==> src/rtl/ps2_rx_fifo.sv <==
// PS/2 device-to-host receiver with glitch filter, frame checks, RX FIFO and 32-bit regs.
// Define PS2_RX_TIMEOUT_EN to build the stalled-frame timeout abort.
module ps2_rx_fifo #(
  parameter int FIFO_DEPTH     = 8,
  parameter int FILTER_LEN     = 8,
  parameter int TIMEOUT_CYCLES = 100000
) (
  input  logic        i_Clk,
  input  logic        i_Rst,
  input  logic        i_Ps2Clk,
  input  logic        i_Ps2Sda,
  input  logic        i_WEnable,
  input  logic [31:0] i_WAddr,
  input  logic [31:0] i_WData,
  input  logic        i_REnable,
  input  logic [31:0] i_RAddr,
  output logic [31:0] o_RData,
  output logic        o_Err,
  output logic        o_Irq
);

  localparam int AW = $clog2(FIFO_DEPTH);
  localparam int CW = AW + 1;
  localparam int FW = $clog2(FILTER_LEN);

  typedef enum logic [1:0] {
    S_IDLE, S_DATA, S_PAR, S_STOP
  } state_t;

  logic [1:0]    r_clk_sync, r_sda_sync;
  logic [FW-1:0] r_clk_cnt, r_sda_cnt;
  logic          r_clk_f, r_sda_f, r_clk_d;
  logic          w_fall;

  state_t        r_state;
  logic [2:0]    r_bit;
  logic [7:0]    r_shift;
  logic          r_par;
  logic          r_push, r_perr_set, r_ferr_set;
  logic          w_tout;

  logic          r_en, r_irq_en;
  logic          r_ovf, r_perr, r_ferr;
  logic [7:0]    r_mem [FIFO_DEPTH];
  logic [AW-1:0] r_wptr, r_rptr;
  logic [CW-1:0] r_count;

  logic          w_wr_ctrl, w_wr_stat, w_rd_data;
  logic          w_empty, w_full, w_pop, w_flush;
  logic          w_push_ok, w_ovf_set;
  logic [2:0]    w_w1c;
  logic          w_unused;

  always_ff @(posedge i_Clk or negedge i_Rst) begin
    if (!i_Rst) begin
      r_clk_sync <= 2'b11;
      r_sda_sync <= 2'b11;
    end else begin
      r_clk_sync <= {r_clk_sync[0], i_Ps2Clk};
      r_sda_sync <= {r_sda_sync[0], i_Ps2Sda};
    end
  end

  // A new level is taken only after FILTER_LEN consecutive samples of it
  always_ff @(posedge i_Clk or negedge i_Rst) begin
    if (!i_Rst) begin
      r_clk_cnt <= '0;
      r_clk_f   <= 1'b1;
      r_clk_d   <= 1'b1;
    end else begin
      r_clk_d <= r_clk_f;
      if (r_clk_sync[1] == r_clk_f) begin
        r_clk_cnt <= '0;
      end else if (r_clk_cnt == FW'(FILTER_LEN - 1)) begin
        r_clk_f   <= r_clk_sync[1];
        r_clk_cnt <= '0;
      end else begin
        r_clk_cnt <= r_clk_cnt + 1'b1;
      end
    end
  end

  always_ff @(posedge i_Clk or negedge i_Rst) begin
    if (!i_Rst) begin
      r_sda_cnt <= '0;
      r_sda_f   <= 1'b1;
    end else if (r_sda_sync[1] == r_sda_f) begin
      r_sda_cnt <= '0;
    end else if (r_sda_cnt == FW'(FILTER_LEN - 1)) begin
      r_sda_f   <= r_sda_sync[1];
      r_sda_cnt <= '0;
    end else begin
      r_sda_cnt <= r_sda_cnt + 1'b1;
    end
  end

  assign w_fall = r_clk_d & ~r_clk_f;

`ifdef PS2_RX_TIMEOUT_EN
  localparam int TW = $clog2(TIMEOUT_CYCLES + 1);
  logic [TW-1:0] r_tcnt;

  always_ff @(posedge i_Clk or negedge i_Rst) begin
    if (!i_Rst) begin
      r_tcnt <= '0;
    end else if (r_state == S_IDLE || w_fall || !r_en) begin
      r_tcnt <= '0;
    end else begin
      r_tcnt <= r_tcnt + 1'b1;
    end
  end

  assign w_tout = (r_tcnt == TW'(TIMEOUT_CYCLES - 1)) &&
                  (r_state != S_IDLE) && !w_fall;
`else
  assign w_tout = 1'b0;
`endif

  always_ff @(posedge i_Clk or negedge i_Rst) begin
    if (!i_Rst) begin
      r_state    <= S_IDLE;
      r_bit      <= '0;
      r_shift    <= '0;
      r_par      <= 1'b0;
      r_push     <= 1'b0;
      r_perr_set <= 1'b0;
      r_ferr_set <= 1'b0;
    end else begin
      r_push     <= 1'b0;
      r_perr_set <= 1'b0;
      r_ferr_set <= 1'b0;
      if (!r_en) begin
        r_state <= S_IDLE;
      end else if (w_tout) begin
        r_state    <= S_IDLE;
        r_ferr_set <= 1'b1;
      end else if (w_fall) begin
        unique case (r_state)
          S_IDLE: begin
            if (!r_sda_f) begin
              r_state <= S_DATA;
              r_bit   <= '0;
            end
          end
          S_DATA: begin
            r_shift <= {r_sda_f, r_shift[7:1]};
            r_bit   <= r_bit + 1'b1;
            if (r_bit == 3'd7) r_state <= S_PAR;
          end
          S_PAR: begin
            r_par   <= ^{r_shift, r_sda_f};
            r_state <= S_STOP;
          end
          S_STOP: begin
            r_state <= S_IDLE;
            if (r_sda_f && r_par) begin
              r_push <= 1'b1;
            end else begin
              r_perr_set <= ~r_par;
              r_ferr_set <= ~r_sda_f;
            end
          end
          default: r_state <= S_IDLE;
        endcase
      end
    end
  end

  assign w_wr_ctrl = i_WEnable & (i_WAddr[3:2] == 2'd0);
  assign w_wr_stat = i_WEnable & (i_WAddr[3:2] == 2'd1);
  assign w_rd_data = i_REnable & (i_RAddr[3:2] == 2'd2);
  assign w_empty   = (r_count == '0);
  assign w_full    = (r_count == CW'(FIFO_DEPTH));
  assign w_pop     = w_rd_data & ~w_empty;
  assign w_flush   = w_wr_ctrl & i_WData[2];
  // A pop in the same cycle frees the slot for a push into a full FIFO
  assign w_push_ok = r_push & (~w_full | w_pop);
  assign w_ovf_set = r_push & w_full & ~w_pop & ~w_flush;
  assign w_w1c     = w_wr_stat ? i_WData[4:2] : 3'b000;

  always_ff @(posedge i_Clk) begin
    if (w_push_ok && !w_flush) r_mem[r_wptr] <= r_shift;
  end

  always_ff @(posedge i_Clk or negedge i_Rst) begin
    if (!i_Rst) begin
      r_wptr  <= '0;
      r_rptr  <= '0;
      r_count <= '0;
    end else if (w_flush) begin
      r_wptr  <= '0;
      r_rptr  <= '0;
      r_count <= '0;
    end else begin
      if (w_push_ok) r_wptr <= r_wptr + 1'b1;
      if (w_pop) r_rptr <= r_rptr + 1'b1;
      r_count <= r_count + CW'(w_push_ok) - CW'(w_pop);
    end
  end

  always_ff @(posedge i_Clk or negedge i_Rst) begin
    if (!i_Rst) begin
      r_en     <= 1'b0;
      r_irq_en <= 1'b0;
      r_ovf    <= 1'b0;
      r_perr   <= 1'b0;
      r_ferr   <= 1'b0;
    end else begin
      if (w_wr_ctrl) begin
        r_en     <= i_WData[0];
        r_irq_en <= i_WData[1];
      end
      r_ovf  <= (r_ovf & ~w_w1c[0]) | w_ovf_set;
      r_perr <= (r_perr & ~w_w1c[1]) | r_perr_set;
      r_ferr <= (r_ferr & ~w_w1c[2]) | r_ferr_set;
    end
  end

  always_ff @(posedge i_Clk or negedge i_Rst) begin
    if (!i_Rst) begin
      o_RData <= '0;
    end else if (i_REnable) begin
      unique case (i_RAddr[3:2])
        2'd0: o_RData <= {30'b0, r_irq_en, r_en};
        2'd1: o_RData <= {17'b0, 7'(r_count), 3'b0,
                          r_ferr, r_perr, r_ovf, w_full, w_empty};
        2'd2: o_RData <= w_empty ? 32'b0 :
                         {23'b0, 1'b1, r_mem[r_rptr]};
        default: o_RData <= '0;
      endcase
    end
  end

  assign o_Irq = r_irq_en & ~w_empty;
  assign o_Err = r_ovf | r_perr | r_ferr;

  assign w_unused = ^{i_WAddr[31:4], i_WAddr[1:0], i_RAddr[31:4],
                      i_RAddr[1:0], i_WData[31:5], 32'(TIMEOUT_CYCLES)};

endmodule

==> config.mk <==
export PLATFORM = asap7
export DESIGN_NAME = ps2_rx_fifo
export DESIGN_NICKNAME = d
export VERILOG_FILES = /design/src/rtl/ps2_rx_fifo.sv
export SDC_FILE = /design/constraint.sdc
export NUM_CORES = 1
export LEC_CHECK = 0
export BUFFER_PORTS_ARGS = -buffer_cell BUFx2_ASAP7_75t_R
export CORE_AREA = 1.2 1.2 13.6 26.1
export CORNER = BC
export DETAILED_ROUTE_END_ITERATION = 16
export DIE_AREA = 0 0 14.8 27.3
export GPL_TIMING_DRIVEN = 0
export PLACE_DENSITY = 0.51
export RECOVER_POWER = 100
export SETUP_SLACK_MARGIN = 5.0
export SYNTH_ARGS = -nofsm -noshare
export SYNTH_HDL_FRONTEND = slang
export SYNTH_SLANG_ARGS = --single-unit
==> constraint.sdc <==
# times in ps, capacitances in fF
create_clock -name i_Clk -period 690 [get_ports i_Clk]
set_input_delay 34.5 -clock i_Clk [delete_from_list [all_inputs] [get_ports i_Clk]]
set_output_delay 34.5 -clock i_Clk [all_outputs]
set_load 3 [all_outputs]
### Yosys cells after proc, flatten, opt, wreduce, memory -nomap -nowiden

Memory sizes are Yosys's and may differ from the RTL's.
Cells that the tools add are included.

| cells by class | value |
|---|---|
| $add $sub $neg | 7 |
| eq/ne operators | 16 |
| mux-type cells | 33 |
| bitwise logic cells | 32 |
| reduce and logical (&&, ||, !) cells | 17 |

Operators by type and width:

| kind | number |
|---|---|
| 32-bit one-hot mux with 3 select lines | 1 |
| 3-bit 2-to-1 mux | 10 |
| 3-bit by 1-bit adder with 3-bit output, second input constant | 5 |
| 1-bit bitwise AND | 14 |
| 1-bit 2-to-1 mux | 14 |
| 1-bit NOT | 12 |
| 3-bit equality test, second input constant | 3 |
| 9-bit 2-to-1 mux | 1 |
| 3-bit AND reduction | 3 |
| 9-bit XOR reduction | 1 |
| 2-bit 2-to-1 mux | 4 |
| 2-bit one-hot mux with 4 select lines | 1 |
| 2-bit by 1-bit equality test with 1-bit output, second input constant | 3 |
| 2-bit equality test, second input constant | 3 |
| 2-bit zero test | 3 |
| 3-bit inequality test, second input constant | 2 |
| 1-bit OR | 6 |
| 3-bit one-hot mux with 2 select lines | 1 |
| 2-bit nonzero test | 3 |
| 4-bit by 1-bit adder with 4-bit output | 1 |
| 4-bit equality test, second input constant | 1 |
| 4-bit zero test | 1 |
| 4-bit 2-to-1 mux | 1 |
| 2-bit inequality test, second input constant | 2 |
| other kinds (6) | 9 |

| word-level totals | value |
|---|---|
| register bits after elaboration | 77 |
| bits in writable memories | 64 |
| output and inout bits | 34 |
| memories kept | 1 |

Memory list:

| name | depth | bits a word | rd ports | clocked after Yosys merged registers in | wr ports | line | text |
|---|---|---|---|---|---|---|---|
| r_mem | 8 | 8 | 1 | 0 | 1 | 44 | `logic [7:0] r_mem [FIFO_DEPTH];` |

### Logic depth before layout (Yosys ltp)

| logic depth | value |
|---|---|
| word-level depth | 8 |
| depth in mapped cells | 9 |
| mapped depth without buffers | 7 |

### Worst setup path before layout

Ideal clock, no wire load.

| timing | value |
|---|---|
| path type | flip-flop to flip-flop |
| start | register r_count[2] |
| end | register r_count[2] |
| arrival | 212.3 ps |
| required time | 675.4 ps |
| slack | 463.1 ps |
| stages on the path, launching flop included | 8 |
| buffers on the path | 0 |
| clock period less this slack | 226.9 ps |
| cells stage by stage | DFFASRHQNx1 AND4x2 OR4x1 OA211x2 OAI21x1 FAx1 XNOR2x2 AND2x2 |

| between the ends | value |
|---|---|
| word-level cells in the longest chain between the ends | 8 |

RTL lines:

| what | line | text |
|---|---|---|
| from (decl) | 46 | `logic [CW-1:0] r_count;` |
| from (signal assigned) | 197 | `r_count <= r_count + CW'(w_push_ok) - CW'(w_pop);` |
| 4-bit zero test | 172 | `assign w_empty = (r_count == '0);` |
| 1-bit NOT | 174 | `assign w_pop = w_rd_data & ~w_empty;` |
| 1-bit bitwise AND | 174 |  |
| 1-bit OR | 177 | `assign w_push_ok = r_push & (~w_full \| w_pop);` |
| 1-bit bitwise AND | 177 |  |
| 4-bit by 1-bit adder with 4-bit output | 197 |  |
| 4-bit by 1-bit subtractor with 4-bit output (*) | 197 |  |
| 4-bit 2-to-1 mux (*) | 190 | `end else if (w_flush) begin` |

Mark *: on every way between the ends. The rest lies on a longest branch, timed or not.
A chain may end at the register's enable or synchronous reset.

### Worst setup path in the final report

| timing | value |
|---|---|
| start | register r_count[2] |
| end | memory r_mem[1][7] |

| between the ends | value |
|---|---|
| word-level cells in the longest chain between the ends | 8 |

RTL lines:

| what | line | text |
|---|---|---|
| 4-bit zero test | 172 |  |
| 1-bit NOT | 174 |  |
| 1-bit bitwise AND | 174 |  |
| 1-bit OR (*) | 177 |  |
| 1-bit bitwise AND (*) | 177 |  |
| 1-bit logical AND (*) | 182 | `if (w_push_ok && !w_flush) r_mem[r_wptr] <= r_shift;` |
| 1-bit 2-to-1 mux (*) | 182 |  |
| 1-bit 2-to-1 mux (not written as such) (*) | 182 |  |
| to (decl) | 44 |  |

Marks and branches as above.

==> metrics.md <==
| Metric | Value |
|---|---|
| Via-to-Cell Ratio | 6.04 |
| Yosys reg bits | 121 |
| DRT antenna net count | 0 |
| First-pass GRT wire length | 3190 µm |
| Worst rel slew slack | 32.1% |
| Clock root buffer master | BUFx8 |
| CP Class | register to register |
| Hold Violations, Final | 0 |
| Routed wire length | 2070 µm |
| 1st-pass router iterations | 3 |
| DR vias | 5,796 |
| Clock sinks | 121 |
| Peak supply drop | 2.15 mV |
| Pre-CTS setup slack | 451 ps |
| PortBufs | 27 |
| Tot GR Track Use | 6.60% |
| Fin. max-slew vios | 0 |
| Core Area | 303 µm² |
| Ys flop type | DFFHQNx1 |
| CP cell instances | NAND3x2 > OR2x2 > BUFx2 > OA211x2 > BUFx2 > BUFx2 > AND3x2 > AOI21x1 |
| PwrDens | 9710 nW/µm² |
| Asr flop ratio synth | 47.1% |
| Total power | 0.00105 W |
| Final Critical Period | 247 ps |
| CTS max path bufs | 2 |
| Rows | 91 |
| RSZ-0062 raised after global routing | no |
| Setup-failing EPs final | 0 |
| WP buf/inv | 3 |
| Status | complete, no violations |
| Share of layout cells above drive strength 1 | 34.0% |
| CTS buffer count | 17 |
| Worst Path Max Fanout | 10 |
| Critical Path RT | 741 ps |
| Clock H-tree levels | 4 |
| Worst endpoint data arrival time | 297 ps |
| Average wire per standard cell | 2.16 µm |
| # placed instances | 911 |
| Crit. End Element | register |
| Detailed-placement wirelength estimate | 1600 µm |
| Nets | 867 |
| DRC viols | 0 |
| Syn Std Cell Area | 90.6 µm² |
| Clock Latency Late Sink | 61 ps |
| Filler cell count | 1,556 |
| Area Overhead vs Synth | 19.1% |
| Hold WS | 5.57 ps |
| HP Class | primary input to register |
| Final worst path period share | 35.7% |
| Pin count of the biggest net entering global routing | 58 |
| Cell variety after synth | 40 |
| Post-cts sizing count | 0 |
| Least-Margin Pin Slew | 217 ps |
| Syn avg cell area | 0.144 µm² |
| Area share of the largest cell type after synthesis | 23.9% |
| Vias in the first global route | 5,842 |
| Synth warn | 1 |
| Die X | 14.8 µm |
| Startpoint Class | register |
| # IOs | 136 |
| DR iter-0 viols | 116 |
| ANT cells | 0 |
| Ranking of synthesized cells by area | DFFASRHQNx1, DFFHQNx1, AOI21x1 |
| Initial Util | 29.9% |
| Final Non-Filler Cells | 959 |
| Setup slack after layout | 443 ps |
| Die area | 404 µm² |
| Grt total ovfl | 0 |
| Area leader, netlist | DFFASRHQNx1 |
| Maximum Capacitance Violations | 0 |
| Post-Syn Instances | 627 |
| Clk slew on worst S/H paths | 9 ps |
| F_max | 4060 MHz |
| CTS tree | done |
| Critical path's top delay family | buffers and inverters |
| Setup_tns | 0 ps |
| Die height | 27.3 µm |
| Crit path top cell by count | BUFx2 |
| Leak | 64.4 nW |
| Worst Skew | 5.45 ps |
| Worst path slowest cell | DFFASRHQNx1 |
| GPL Wtd Cong | 0.538 |
| Max incr delay on CP | 58 ps |
| Post-synthesis sequential area ratio | 44.5% |
==> worst register-to-register path, stage delays in order, from the launching register on <==
cell	delay (ps)
DFFASRHQNx1	58
NAND3x2	24
OR2x2	17
BUFx2	21
OA211x2	25
BUFx2	26
BUFx2	36
AND3x2	26
AOI21x1	7
==> layout by cell type (no fill, tap or decap), types with 13 or more instances in the layout <==
cell         instances
AND2x2              29
AND3x1              47
AND3x2              29
AOI21x1             74
BUFx16f             16
BUFx2              100
DFFASRHQNx1         57
DFFHQNx1            64
INVx1               52
NAND2x1             65
OA211x2             25
OAI21x1             14
OR3x1               21
TIEHIx1             57
TIELOx1             20
XNOR2x2             13
==> what timing repair did <==
action,in CTS,in global routing
endpoints found under the hold margin,9,0
setup buffers,0,0
endpoints found under the setup margin,0,0
hold buffers,16,0
==> area by class of cell <==
class	instances	area, µm²	share of cell area, %
clock buffers	26	6.58	6.10
repair buffers	43	3.13	2.91
tie cells	77	3.37	3.12
multi-input cells	391	41.3	38.3
inverters	54	2.39	2.22
clock inverters	6	0.437	0.406
well taps	182	5.31	4.92
flip-flops and latches	121	40.3	37.3
plain buffers	59	5.04	4.68
==> cell usage after synthesis (2+ instances only) <==
cell type / n
AND2x2: 29
AND3x1: 47
AND3x2: 29
AO21x1: 10
AO32x1: 4
AO33x2: 8
AOI21x1: 74
AOI22x1: 4
BUFx12f: 7
BUFx2: 46
BUFx3: 2
BUFx6f: 4
DFFASRHQNx1: 57
DFFHQNx1: 64
INVx1: 51
INVx2: 2
NAND2x1: 59
NAND2x2: 8
NOR2x1: 11
OA211x2: 25
OA21x2: 12
OAI21x1: 14
OR3x1: 21
OR4x1: 4
OR5x1: 3
XNOR2x2: 13
XOR2x2: 6
==> through the flow <==
step                instance area (µm²)  util (%)
floorplan                          93.8         -
global placement                    101      33.4
detailed placement                  101      33.4
CTS                                 109      36.1
global route                        108      35.7
finish                              108      35.7
==> layer usage <==
| metal | wire (µm) | track usage [%] |
|---|---|---|
| M4 | 83 | 1.76 |
| M6 | 1 | 0 |
| M5 | 44 | 1.91 |
| M3 | 1290 | 16.8 |
| M7 | 0 | 0 |
| M2 | 653 | 10.9 |
==> flip-flops by register name, summed over array words and instances, names as in the netlist, 2 cells and up <==
signal and cells:
r_mem 64, o_RData 12, r_shift 8, r_count 4, r_bit 3, r_clk_cnt 3, r_rptr 3, r_sda_cnt 3
r_wptr 3, r_clk_sync 2, r_sda_sync 2, r_state 2
==> where the power goes <==
part	total (W)	internal [W]	switching, W	leakage (nW)
Clock	0.000401	0.000270	0.000131	6.74
Combinational	0.000338	0.000160	0.000178	43.6
Sequential	0.000308	0.000280	0.0000281	14.0
Total	0.00105	0.000710	0.000337	64.4
==> worst paths after layout <==
path                             from             to  slack [ps]  cells past startpoint
max in group asynchronous       i_Rst  r_sda_sync[0]         581                      1
min                        i_WData[2]          r_ovf           6                      4
max reg2reg                r_count[2]    r_mem[1][7]         443                      8
max                        r_count[2]    r_mem[1][7]         443                      8
min reg2reg                r_perr_set         r_perr          31                      1
min in group asynchronous       i_Rst     r_count[2]          10                      1
==> logic make-up after synthesis <==
| family | Yosys count | share of synthesized area [%] |
|---|---|---|
| other | 2 | 0.0966 |
| adder cells (fa/ha/maj) | 1 | 0.225 |
| AND/OR/NAND/NOR | 217 | 22.7 |
| flip-flops | 121 | 44.5 |
| buffers and inverters | 113 | 9.24 |
| AO/OA/AOI/OAI | 153 | 19.7 |
| XOR/XNOR | 20 | 3.56 |
(Power assumes the default switching activity.)
